### src/rtl/pe_param_pkg.sv
// Shared definitions for the bit-column processing element: group-mode
// encodings, FSM state type and the lane term width helper.
package pe_param_pkg;

  localparam logic [1:0] MODE_G1 = 2'd0;
  localparam logic [1:0] MODE_G2 = 2'd1;
  localparam logic [1:0] MODE_G4 = 2'd2;
  localparam logic [1:0] MODE_G8 = 2'd3;

  typedef enum logic {
    ST_ACC    = 1'b0,
    ST_REDUCE = 1'b1
  } state_t;

  // Widest unsigned lane term: full activation sum shifted by the largest shift.
  function automatic int term_w(input int act_w, input int act_per, input int shift_w);
    return act_w + $clog2(act_per) + (1 << shift_w);
  endfunction

endpackage

### src/rtl/pe_param_bce.sv
// One bit-column lane: gate activations by the weight column, sum them,
// shift left and optionally negate, producing a sign-extended ACC_W term.
module bce_lane
  import pe_param_pkg::*;
#(
  parameter int ACT_PER_BCE = 8,
  parameter int ACT_W       = 8,
  parameter int SHIFT_W     = 3,
  parameter int ACC_W       = 24
) (
  input  logic [ACT_PER_BCE*ACT_W-1:0] act,
  input  logic [ACT_PER_BCE-1:0]       wcol,
  input  logic                         sign,
  input  logic [SHIFT_W-1:0]           shift,
  output logic [ACC_W-1:0]             term
);

  localparam int TERM_W = term_w(ACT_W, ACT_PER_BCE, SHIFT_W);

  logic [TERM_W-1:0] sum;
  logic [TERM_W-1:0] shifted;
  logic [ACC_W-1:0]  mag;

  // The unsigned magnitude is zero-extended, so negation yields the signed term.
  always_comb begin
    sum = '0;
    for (int i = 0; i < ACT_PER_BCE; i++) begin
      if (wcol[i]) sum = sum + TERM_W'(act[i*ACT_W +: ACT_W]);
    end
    shifted = sum << shift;
    mag     = ACC_W'(shifted);
    term    = sign ? -mag : mag;
  end

endmodule

### src/rtl/pe_param.sv
// Bit-column PE: per-lane accumulation across beats, group reduction at pass
// end, and a one-deep valid/ready output buffer.
module pe_param
  import pe_param_pkg::*;
#(
  parameter int NUM_BCE     = 4,
  parameter int ACT_PER_BCE = 8,
  parameter int ACT_W       = 8,
  parameter int SHIFT_W     = 3,
  parameter int ACC_W       = 24,
  parameter int CNT_W       = 8
) (
  input  logic                                 clk,
  input  logic                                 rst,
  input  logic [NUM_BCE*ACT_PER_BCE*ACT_W-1:0] in_act,
  input  logic [NUM_BCE*ACT_PER_BCE-1:0]       in_wcol,
  input  logic                                 in_sign,
  input  logic [NUM_BCE*SHIFT_W-1:0]           in_shift,
  input  logic                                 in_last,
  input  logic [1:0]                           in_mode,
  input  logic                                 in_valid,
  output logic                                 in_ready,
  input  logic                                 clear,
  output logic [NUM_BCE*ACC_W-1:0]             out_data,
  output logic [CNT_W-1:0]                     out_count,
  output logic                                 out_valid,
  input  logic                                 out_ready,
  output logic                                 dbg_state
);

  localparam logic [2:0] MAX_M = 3'($clog2(NUM_BCE));

  if (ACC_W < term_w(ACT_W, ACT_PER_BCE, SHIFT_W) + 1) begin : g_acc_too_narrow
    $error("pe_param: ACC_W too narrow for the lane term width");
  end

  // Handshake: a beat transfers on a rising edge where in_valid && in_ready;
  // a result transfers on a rising edge where out_valid && out_ready.
  state_t           state;
  logic [ACC_W-1:0] acc  [NUM_BCE];
  logic [ACC_W-1:0] term [NUM_BCE];
  logic [ACC_W-1:0] grp  [NUM_BCE];
  logic [CNT_W-1:0] cnt;
  logic [1:0]       mode_q;
  logic [1:0]       eff_m;
  logic             accept;
  logic             buf_free;

  for (genvar l = 0; l < NUM_BCE; l++) begin : g_lane
    bce_lane #(
      .ACT_PER_BCE(ACT_PER_BCE),
      .ACT_W      (ACT_W),
      .SHIFT_W    (SHIFT_W),
      .ACC_W      (ACC_W)
    ) u_lane (
      .act  (in_act[l*ACT_PER_BCE*ACT_W +: ACT_PER_BCE*ACT_W]),
      .wcol (in_wcol[l*ACT_PER_BCE +: ACT_PER_BCE]),
      .sign (in_sign),
      .shift(in_shift[l*SHIFT_W +: SHIFT_W]),
      .term (term[l])
    );
  end

  assign in_ready  = (state == ST_ACC) && !clear;
  assign accept    = in_valid && in_ready;
  assign buf_free  = !out_valid || out_ready;
  assign dbg_state = (state == ST_REDUCE);
  assign eff_m     = ({1'b0, mode_q} > MAX_M) ? MAX_M[1:0] : mode_q;

  // Lane j belongs to group j >> m; groups past NUM_BCE >> m stay zero.
  always_comb begin
    for (int g = 0; g < NUM_BCE; g++) begin
      grp[g] = '0;
      for (int j = 0; j < NUM_BCE; j++) begin
        if ((j >> eff_m) == g) grp[g] = grp[g] + acc[j];
      end
    end
  end

  always_ff @(posedge clk or negedge rst) begin
    if (!rst) begin
      state     <= ST_ACC;
      cnt       <= '0;
      mode_q    <= MODE_G1;
      out_valid <= 1'b0;
      out_data  <= '0;
      out_count <= '0;
      for (int l = 0; l < NUM_BCE; l++) acc[l] <= '0;
    end else begin
      if (out_valid && out_ready) out_valid <= 1'b0;
      case (state)
        ST_ACC: begin
          if (clear) begin
            cnt <= '0;
            for (int l = 0; l < NUM_BCE; l++) acc[l] <= '0;
          end else if (accept) begin
            for (int l = 0; l < NUM_BCE; l++) acc[l] <= acc[l] + term[l];
            if (cnt != {CNT_W{1'b1}}) cnt <= cnt + 1'b1;
            if (in_last) begin
              mode_q <= in_mode;
              state  <= ST_REDUCE;
            end
          end
        end
        ST_REDUCE: begin
          // Loading wins over the concurrent handshake, keeping out_valid high.
          if (buf_free) begin
            for (int g = 0; g < NUM_BCE; g++) out_data[g*ACC_W +: ACC_W] <= grp[g];
            out_count <= cnt;
            out_valid <= 1'b1;
            cnt       <= '0;
            for (int l = 0; l < NUM_BCE; l++) acc[l] <= '0;
            state <= ST_ACC;
          end
        end
        default: state <= ST_ACC;
      endcase
    end
  end

endmodule

### config.mk
export PLATFORM = asap7
export DESIGN_NAME = pe_param
export DESIGN_NICKNAME = d
export VERILOG_FILES = /design/src/rtl/pe_param_pkg.sv /design/src/rtl/pe_param_bce.sv /design/src/rtl/pe_param.sv
export SDC_FILE = /design/constraint.sdc
export NUM_CORES = 2
export LEC_CHECK = 0
export BUFFER_PORTS_ARGS = -buffer_cell BUFx2_ASAP7_75t_R
export CELL_PAD_IN_SITES_DETAIL_PLACEMENT = 2
export CELL_PAD_IN_SITES_GLOBAL_PLACEMENT = 2
export CORE_UTILIZATION = 43
export CORNER = BC
export DETAILED_ROUTE_END_ITERATION = 12
export PLACE_DENSITY_LB_ADDON = 0.1
export SLEW_MARGIN = 0
export SYNTH_ARGS = -nofsm -noshare
export SYNTH_HDL_FRONTEND = slang
export SYNTH_SLANG_ARGS = --single-unit
export TNS_END_PERCENT = 5
### constraint.sdc
# times in ps, capacitances in fF
create_clock -name clk -period 4660 [get_ports clk]
set_clock_uncertainty 20 [all_clocks]
set_input_delay 1398 -clock clk [delete_from_list [all_inputs] [get_ports clk]]
set_output_delay 1398 -clock clk [all_outputs]
set_load 0.5 [all_outputs]
### asap7_excerpts/config.mk
# Excerpt of asap7/config.mk
# The design's config.mk overrides what is set with ?=.
export DONT_USE_CELLS          = *x1p*_ASAP7* *xp*_ASAP7*
export DONT_USE_CELLS          += SDF* ICG*
export IO_PLACER_H             ?= M4
export IO_PLACER_V             ?= M5
export PLACE_DENSITY ?= 0.60
export MIN_ROUTING_LAYER       ?= M2
export MIN_CLK_ROUTING_LAYER   ?= M4
export MAX_ROUTING_LAYER       ?= M7
### asap7_excerpts/tech.lef
# Excerpt of asap7/lef/asap7_tech_1x_201209.lef
LAYER M1
  TYPE ROUTING ;
  DIRECTION VERTICAL ;
  PITCH 0.036 ;
  WIDTH 0.018 ;
END M1
LAYER M2
  TYPE ROUTING ;
  DIRECTION HORIZONTAL ;
  WIDTH 0.018 ;
  PITCH 0.045 0.036 ;
END M2
LAYER M3
  TYPE ROUTING ;
  DIRECTION VERTICAL ;
  PITCH 0.036 ;
  WIDTH 0.018 ;
END M3
LAYER M4
  TYPE ROUTING ;
  DIRECTION HORIZONTAL ;
  PITCH 0.048 ;
  WIDTH 0.024 ;
END M4
LAYER M5
  TYPE ROUTING ;
  DIRECTION VERTICAL ;
  PITCH 0.048 ;
  WIDTH 0.024 ;
END M5
LAYER M6
  TYPE ROUTING ;
  DIRECTION HORIZONTAL ;
  PITCH 0.064 ;
  WIDTH 0.032 ;
END M6
LAYER M7
  TYPE ROUTING ;
  DIRECTION VERTICAL ;
  PITCH 0.064 ;
  WIDTH 0.032 ;
  TYPE ROUTING ;
  DIRECTION VERTICAL ;
END M7
# Excerpt of asap7/lef/asap7sc7p5t_28_R_1x_220121a.lef
SITE asap7sc7p5t
  CLASS CORE ;
  SIZE 0.054 BY 0.270 ;
END asap7sc7p5t
### asap7_excerpts/setRC.tcl
# Excerpt of asap7/setRC.tcl
# kohm/um and fF/um, for estimates until the routed wires are extracted.
set_layer_rc -layer M2 -resistance 4.62311E-02 -capacitance 1.84542E-01
set_layer_rc -layer M3 -resistance 3.63251E-02 -capacitance 1.53955E-01
set_layer_rc -layer M4 -resistance 2.03083E-02 -capacitance 1.89434E-01
set_layer_rc -layer M5 -resistance 1.93005E-02 -capacitance 1.71593E-01
set_layer_rc -layer M6 -resistance 1.18619E-02 -capacitance 1.76146E-01
set_layer_rc -layer M7 -resistance 1.25311E-02 -capacitance 1.47030E-01
set_wire_rc -signal -resistance 3.23151E-02 -capacitance 1.73323E-01
set_wire_rc -clock -resistance 5.13971E-02 -capacitance 1.44549E-01
### asap7_excerpts/cells.lib
/* Excerpt of the cell library that the flow read, with its values unchanged. It holds, for a
   selection of cell families, the type with the most total area after synthesis. Some cells of the
   worst setup path after synthesis are included. Some of that path's arcs have their delay table,
   in full. All files have the units and conditions of the first. Other cells, attributes and tables
   are omitted. */
/* asap7/lib/NLDM/asap7sc7p5t_INVBUF_RVT_FF_nldm_220122.lib.gz */
library (asap7sc7p5t_INVBUF_RVT_FF_nldm_211120) {
  delay_model : table_lookup;
  capacitive_load_unit (1,ff);
  leakage_power_unit : "1pW";
  time_unit : "1ps";
  voltage_unit : "1V";
  input_threshold_pct_fall : 50;
  input_threshold_pct_rise : 50;
  nom_temperature : 0;
  nom_voltage : 0.77;
  output_threshold_pct_fall : 50;
  output_threshold_pct_rise : 50;
  slew_lower_threshold_pct_fall : 10;
  slew_lower_threshold_pct_rise : 10;
  slew_upper_threshold_pct_fall : 90;
  slew_upper_threshold_pct_rise : 90;
  operating_conditions (PVT_0P77V_0C) {
    process : 1;
    temperature : 0;
    voltage : 0.77;
  }
  lu_table_template (delay_template_7x7_x1) {
    variable_1 : input_net_transition;
    variable_2 : total_output_net_capacitance;
  }
  cell (INVx1_ASAP7_75t_R) {
    area : 0.04374;
    pin (Y) {
      direction : output;
      function : "!A";
      max_capacitance : 46.08;
      timing () {
        related_pin : "A";
        timing_sense : negative_unate;
        timing_type : combinational;
        cell_fall (delay_template_7x7_x1) {
          index_1 ("5, 10, 20, 40, 80, 160, 320");
          index_2 ("0.72, 1.44, 2.88, 5.76, 11.52, 23.04, 46.08");
          values ( \
            "4.69356, 6.37879, 9.72935, 16.3992, 29.7051, 56.2699, 109.458", \
            "5.91043, 7.93671, 11.3697, 17.9746, 31.2557, 57.8164, 110.967", \
            "7.4414, 10.1602, 14.3589, 21.2492, 34.4354, 61.0358, 114.182", \
            "9.35102, 13.0167, 18.6943, 27.2499, 40.9069, 67.4718, 120.526", \
            "11.6061, 16.525, 24.021, 35.6269, 53.035, 80.1167, 133.667", \
            "14.0438, 20.6049, 30.6629, 45.8437, 69.4384, 104.651, 159.314", \
            "15.9662, 24.7547, 38.2493, 58.9832, 90.5531, 137.12, 207.424" \
          );
        }
      }
    }
    pin (A) {
      direction : input;
      capacitance : 0.683716;
    }
  }
}
/* asap7/lib/NLDM/asap7sc7p5t_SIMPLE_RVT_FF_nldm_211120.lib.gz */
library (asap7sc7p5t_SIMPLE_RVT_FF_nldm_250407) {
  lu_table_template (delay_template_7x7) {
    variable_1 : input_net_transition;
    variable_2 : total_output_net_capacitance;
  }
  cell (AND2x2_ASAP7_75t_R) {
    area : 0.08748;
    cell_leakage_power : 91.3895;
    leakage_power () {
      value : 91.3895;
    }
    pin (Y) {
      direction : output;
      function : "(A * B)";
      max_capacitance : 92.16;
    }
    pin (A) {
      direction : input;
      capacitance : 0.565527;
    }
    pin (B) {
      direction : input;
      capacitance : 0.577011;
    }
  }
  cell (FAx1_ASAP7_75t_R) {
    area : 0.20412;
    cell_leakage_power : 145.43;
    leakage_power () {
      value : 145.43;
    }
    pin (CON) {
      direction : output;
      function : "(!A * !B) + (!A * !CI) + (!B * !CI)";
      max_capacitance : 46.08;
    }
    pin (SN) {
      direction : output;
      function : "(A * B * !CI) + (A * !B * CI) + (!A * B * CI) + (!A * !B * !CI)";
      max_capacitance : 46.08;
    }
    pin (A) {
      direction : input;
      capacitance : 2.04328;
    }
    pin (B) {
      direction : input;
      capacitance : 2.24198;
    }
    pin (CI) {
      direction : input;
      capacitance : 1.65129;
    }
  }
  cell (NAND2x1_ASAP7_75t_R) {
    area : 0.08748;
    cell_leakage_power : 73.0228;
    leakage_power () {
      value : 73.0228;
    }
    pin (Y) {
      direction : output;
      function : "(!A) + (!B)";
      max_capacitance : 46.08;
      timing () {
        related_pin : "B";
        timing_sense : negative_unate;
        timing_type : combinational;
        cell_rise (delay_template_7x7) {
          index_1 ("5, 10, 20, 40, 80, 160, 320");
          index_2 ("0.72, 1.44, 2.88, 5.76, 11.52, 23.04, 46.08");
          values ( \
            "6.22961, 8.31209, 12.2772, 19.9626, 35.14, 65.3641, 125.764", \
            "7.80387, 9.91639, 13.8902, 21.6295, 36.8554, 67.1283, 127.512", \
            "10.0462, 12.84, 17.2648, 25.0184, 40.2995, 70.6058, 131.058", \
            "13.3297, 16.99, 22.7989, 31.8865, 47.2529, 77.6117, 138.115", \
            "18.2496, 23.0692, 30.6842, 42.7136, 61.0688, 91.7357, 152.261", \
            "25.8527, 32.0535, 42.1948, 58.0262, 82.2779, 119.461, 180.477", \
            "38.1517, 46.3585, 59.5284, 80.5217, 112.785, 161.697, 236.168" \
          );
        }
      }
    }
    pin (A) {
      direction : input;
      capacitance : 1.07898;
    }
    pin (B) {
      direction : input;
      capacitance : 1.08055;
    }
  }
  cell (XNOR2x2_ASAP7_75t_R) {
    area : 0.16038;
    cell_leakage_power : 154.365;
    leakage_power () {
      value : 154.365;
    }
    pin (Y) {
      direction : output;
      function : "(A * B) + (!A * !B)";
      max_capacitance : 92.16;
    }
    pin (A) {
      direction : input;
      capacitance : 1.08224;
    }
    pin (B) {
      direction : input;
      capacitance : 1.01434;
    }
  }
}
/* asap7/lib/NLDM/asap7sc7p5t_SEQ_RVT_FF_nldm_220123.lib */
library (asap7sc7p5t_SEQ_RVT_FF_nldm_220123) {
  cell (DFFASRHQNx1_ASAP7_75t_R) {
    area : 0.37908;
    leakage_power () {
      value : 190.671;
    }
    pin (QN) {
      direction : output;
      function : "IQN";
      max_capacitance : 46.08;
    }
    pin (CLK) {
      direction : input;
      capacitance : 0.503152;
    }
    pin (D) {
      direction : input;
      capacitance : 0.623429;
    }
    pin (RESETN) {
      direction : input;
      capacitance : 0.802909;
    }
    pin (SETN) {
      direction : input;
      capacitance : 1.16446;
    }
    ff (IQN,IQNN) {
      clear : "!SETN";
      clocked_on : "CLK";
      next_state : "!D";
      preset : "!RESETN";
    }
  }
}
After elaboration in Yosys (flattened, before gate mapping)
Cells that the tools add are included.
- flip-flop bits (word level): 212
- input port bits: 309
- output and inout bits: 107
- $add $sub $neg: 49
- magnitude comparators: 1
- equal/unequal tests: 16
- shifts and indexed selects: 8
- mux-type cells: 70
- bitwise operators: 2
- reduce and logical (&&, ||, !) cells: 14
- operators by type and width (cell ; number):
    $mux W19 ; 28
    $mux W24 ; 20
    $add A19 B8 Y19 ; 24
    $add A24 B24 Y24 ; 16
    $mux W96 ; 3
    $eq A32 B3 Y1 const B ; 8
    $pmux W96 S2 ; 1
    $eq A32 B2 Y1 const B ; 4
    $logic_not A32 Y1 ; 4
    $neg A19 Y24 ; 4
    $shl A19 B3 Y19 ; 4
    $mux W8 ; 8
    $shr A1 B2 Y32 const A ; 2
    $shr A2 B2 Y32 const A ; 2
    $add A8 B8 Y9 ; 4
    $pmux W8 S2 ; 1
    $add A8 B1 Y8 const B ; 1
    $ne A8 B8 Y1 const B ; 1
    $mux W1 ; 7
    $reduce_and A2 Y1 ; 2
    $reduce_and A4 Y1 ; 1
    $logic_and A1 B1 Y1 ; 3
    $ne A3 B2 Y1 const B ; 1
    $ne A3 B3 Y1 const B ; 1
    8 further kinds ; 10

Logic depth before layout (Yosys ltp)
- depth after elaboration: 22
- mapped depth: 60

By module
A second synthesis with hierarchy kept.
- cells, all modules: 5189
- area, all modules: 611.850 sq um
- modules (own cells, without submodules) (module ; instances ; cells each ; area an instance (sq um) ; seq. area each (sq um)):
    pe_param ; 1 ; 2781 ; 351.815 ; 80.365
    bce_lane at g_lane[0].u_lane ... ; 3 ; 607 ; 65.639 ; 0.000
    bce_lane at g_lane[3].u_lane ; 1 ; 587 ; 63.117 ; 0.000

Worst setup path after synthesis
No wires, ideal clock.
- path kind: input-to-output
- start: input port clear
- end: output port in_ready
- arrival time: 1466.3 ps
- data required time: 3242.0 ps
- setup slack: 1775.7 ps
- stages on the path: 4
- cells stage by stage: INVx1 NAND2x1 INVx1 BUFx2
- cells in the longest elaborated chain, start to end: 2
- RTL lines (item ; RTL line ; text):
    start, declared ; pe_param.sv:23 ; input logic clear,
    $logic_not A1 Y1 ; pe_param.sv:64 ; assign in_ready = (state == ST_ACC) && !clear;
    $logic_and A1 B1 Y1 ; pe_param.sv:64 ;
    end, declared ; pe_param.sv:22 ; output logic in_ready,
No other way between the ends.

Final worst setup path
Same ends and word-level chain as after synthesis.

Cells and area after synthesis, for the excerpt's cell types
- cells by type (cell type ; number ; total area (sq um)):
    DFFASRHQNx1 ; 212 ; 80.365
    XNOR2x2 ; 273 ; 43.784
    FAx1 ; 207 ; 42.253
    NAND2x1 ; 308 ; 26.944
    AND2x2 ; 306 ; 26.769
    INVx1 ; 604 ; 26.419
    other types (50) ; 2938 ; 326.869
    all cells ; 4848 ; 573.402

Worst setup path after synthesis, arc by arc
No wires, ideal clock.
- path kind: input-to-output
- arrival at the input port: 1398.0 ps
- arc by arc (cell type ; timing arc ; transitions ; slew at the input (ps) ; fanout ; output load (fF) ; cell delay (ps)):
    INVx1 ; A->Y ; rise->fall ; 0.0 ; 3 ; 2.28 ; 6.7
    NAND2x1 ; B->Y ; fall->rise ; 11.8 ; 7 ; 4.95 ; 20.1
    INVx1 ; A->Y ; rise->fall ; 35.5 ; 5 ; 3.01 ; 18.1
    BUFx2 ; A->Y ; fall->fall ; 22.6 ; 10 ; 4.70 ; 23.4
- arrival time: 1466.3 ps
- data required time: 3242.0 ps
- setup slack: 1775.7 ps

==> results.md <==
* R2R Setup Slk at approximately 3600 ps
* Initial drt markers at between 900 and 1000
* Row count at 134
* Synth async-reset ratio at 1.000
* Ys Warns at 1
* Core Util, Final at 0.4590
* # Max-Cap Violations at 0
* Share of the yosys chip area belonging to registers at 0.1402
* First-pass detailed-route iteration total at 4
* Total GRT Usage at 0.1257
* Crit path DAT at 1552 ps
* Reg2Reg Capture Point: out_data[22]
* Synth Cell Area at around 570 sq um
* Port Buffers at 415
* P_sw at 0.0004555 W
* Status: completed
* Final-stage net count at 5713
* Final ANT Viol Nets at 0
* Placed instance count at 5518
* Drt wl/cell at 2.892 um
* Largest net degree at the start of global routing at 88
* Vias in the first global route at 44090
* First-pass GRT wire length at 24320 um
* Grt total ovfl at 0
* Area Growth Syn to Fin at 5.574%
* Placed Instance Area at 600.6 sq um
* Max Freq at 336.7 MHz
* Clock root cell: BUFx8
* Clk network pwr share at 0.056
* Die area at approximately 1500 sq um
* Leak pwr at around 380 nW
* Crit Path Category: in2out
* Clock Latency Late Sink at 66 ps
* Post-synth top flop: DFFASRHQNx1
* Total number of H-tree levels at 1
* Maximum fanout along the worst path at 23
* Worst setup SP type: primary input
* Slew at the pin with the worst max-slew slack at roughly 260 ps
* Seq cells post-synth at ~210
* Max rail drop VDD at 493.8 uV
* R2r worst-path depth at 39
* Tmin final at 2970 ps
* Final setup violating endpoints at 0
* Post-synthesis area per instance at 0.1183 sq um
* Data required, critical path at 3242 ps
* Final Hold Viols at 0
* Slew Viols, Final at 0
* DRC errors left at 0
* Design area at 605.4 sq um
* Switching share of power at 0.4832
* Int Power at 0.0004867 W
* Detailed Place HPWL at about 13000 um
* Slowest stage cell, crit path: INVx1
* Ant diodes at 0
* Crit-path max cell delay at 70 ps
* Worst r2r src: mode_q[1]
* Core area at 1319 sq um
* PD cells at 1557 nW/um^2
* Total number of vias at 45760
* Worst setup path endpoint: in_ready
* Placer Congestion at 0.5905
* Part of the power in registers at 0.146
* Total Wirelength at 16010 um
* Die Y at 38.52 um
* Chip width at 38.52 um
* Io pins at 416
* RSZ-0062 raised after global routing: false
* Total Neg Setup Slack at 0 ps
* Clk slew on worst S/H paths at 14 ps
* CTS Sinks at 212
* Worst setup startpoint: clear
* Clk buf depth at 3
* Max-slew headroom at 0.1891
* Setup Fix Bufs, Post-CTS at 0
* Crit end category: output port
* Post-Layout Cell Count at between 5000 and 6000
* Initial Utilization at 0.4348
* Logic pwr share at 0.798
* Cell count after synthesis at 4848
* Unique cell type count in the Yosys netlist at between 50 and 60
* TritonCTS clock tree: done
* Vias per cell at 8.263
* Num CTS Buffers at 13
* CTS Hold Buffers Added at 0
* Critical-path cell list: BUFx2, INVx1, NAND2x1, INVx1, BUFx2
* Proportion of layout cells with a drive suffix above 1 at 0.3708
* Period utilization at 0.6373
* PostCTS Resize Cnt at 0
* Hold Path Class: reg2reg
cells by family after synthesis:
logic type / count (synthesis) / share of synthesized area
other cells: 1 / 0.00007628
buf+inv: 914 / 0.08795
flops: 212 / 0.1402
compound gates: 1411 / 0.3076
fa+ha+maj: 332 / 0.1023
simple gates: 1623 / 0.2623
xor+xnor: 355 / 0.09962
layout by cell type (no fill, tap or decap), drive strengths merged, types with 207 or more instances in the layout:
master	count
FA	207
OA21	227
OR3	229
AO21	298
INV	608
AND2	306
BUF	449
NAND2	312
DFFASRHQN	212
XNOR2	286
TIEHI	212
layout make-up:
cell class | instances | area (sq um)
tie | 212 | 9.273
sequential | 212 | 80.37
inverter | 605 | 26.48
clock buffer | 17 | 4.491
multi-input combinational | 3721 | 442.7
tap | 336 | 9.798
fill | 9196 | 713.4
clock inverter | 3 | 0.3062
timing repair buffer | 432 | 31.94
synthesized netlist by cell type, drive strengths merged, types with 31 or more instances:
library cell,count,area share
AO31,48,0.020
OR3,229,0.035
AO21,298,0.046
OA31,49,0.019
MAJ,125,0.029
AO221,68,0.017
BUF,309,0.042
OA211,138,0.028
NOR3,33,0.0092
NOR2,175,0.027
OAI21,202,0.041
AND4,70,0.012
AND2,306,0.047
OA21,227,0.040
XNOR2,286,0.080
AND3,201,0.031
AOI211,39,0.012
XOR2,69,0.019
NAND2,312,0.048
OR2,146,0.022
AO22,31,0.0072
AOI21,127,0.026
AO32,55,0.011
OR4,77,0.014
INV,605,0.046
DFFASRHQN,212,0.14
FA,207,0.074
routing by layer:
metal,share of wire,wire length (um),global-route usage,up-vias
M2,0.39,6251,0.2912,26750
M4,0.067,1078,0.01924,231
M6,0,0,0,0
M3,0.52,8332,0.2777,1862
M1,-,-,-,16920
M5,0.022,350,0.01708,0
M7,0,0,0,-
metrics by stage:
step | hold slack, ps | worst slack [ps] | total power, W
finish | 17.90 | 1690 | 0.0009425
global route | 19.37 | 1682 | 0.0009792
CTS | 18.39 | 1690 | 0.0009434
detailed placement | 18.21 | 1689 | 0.0008902
global placement | 17.98 | 1689 | 0.0008804
floorplan | 16.88 | 1776 | 0.0008053
flip-flops by register name (all words and copies together) (netlist names):
register,cells
acc,96
cnt,8
out_data,96
out_valid,1
dbg_state,1
mode_q,2
out_count,8
worst max-delay path, delay by kind of cell:
family | cells | cell delay (ps)
and+or+nand+nor | 1 | 23
buffers and inverters | 4 | 128
worst min-delay path by stage:
| stage | from | endpoint | slack, ps | depth (start not counted) |
|---|---|---|---|---|
| finish | out_data[95] | out_data[95] | 18 | 1 |
| global route | out_data[85] | out_data[85] | 19 | 1 |
| CTS | out_data[79] | out_data[79] | 18 | 1 |
| detailed placement | out_data[79] | out_data[79] | 18 | 1 |
| global placement | out_data[95] | out_data[95] | 18 | 1 |
| floorplan | out_data[82] | out_data[82] | 17 | 1 |
power by group through the flow:
| stage | Sequential (W) | Combinational (W) | Clock, W |
|---|---|---|---|
| 3_3_place_gp | 0.000138 | 0.000742 | 0 |
| 6_report | 0.000138 | 0.000752 | 0.0000531 |
| 3_5_place_dp | 0.000139 | 0.000751 | 0 |
| 2_1_floorplan | 0.000104 | 0.000701 | 0 |
| 5_1_grt | 0.000140 | 0.000784 | 0.0000556 |
| 4_1_cts | 0.000138 | 0.000752 | 0.0000536 |
Power figures use the tool's default switching activity.
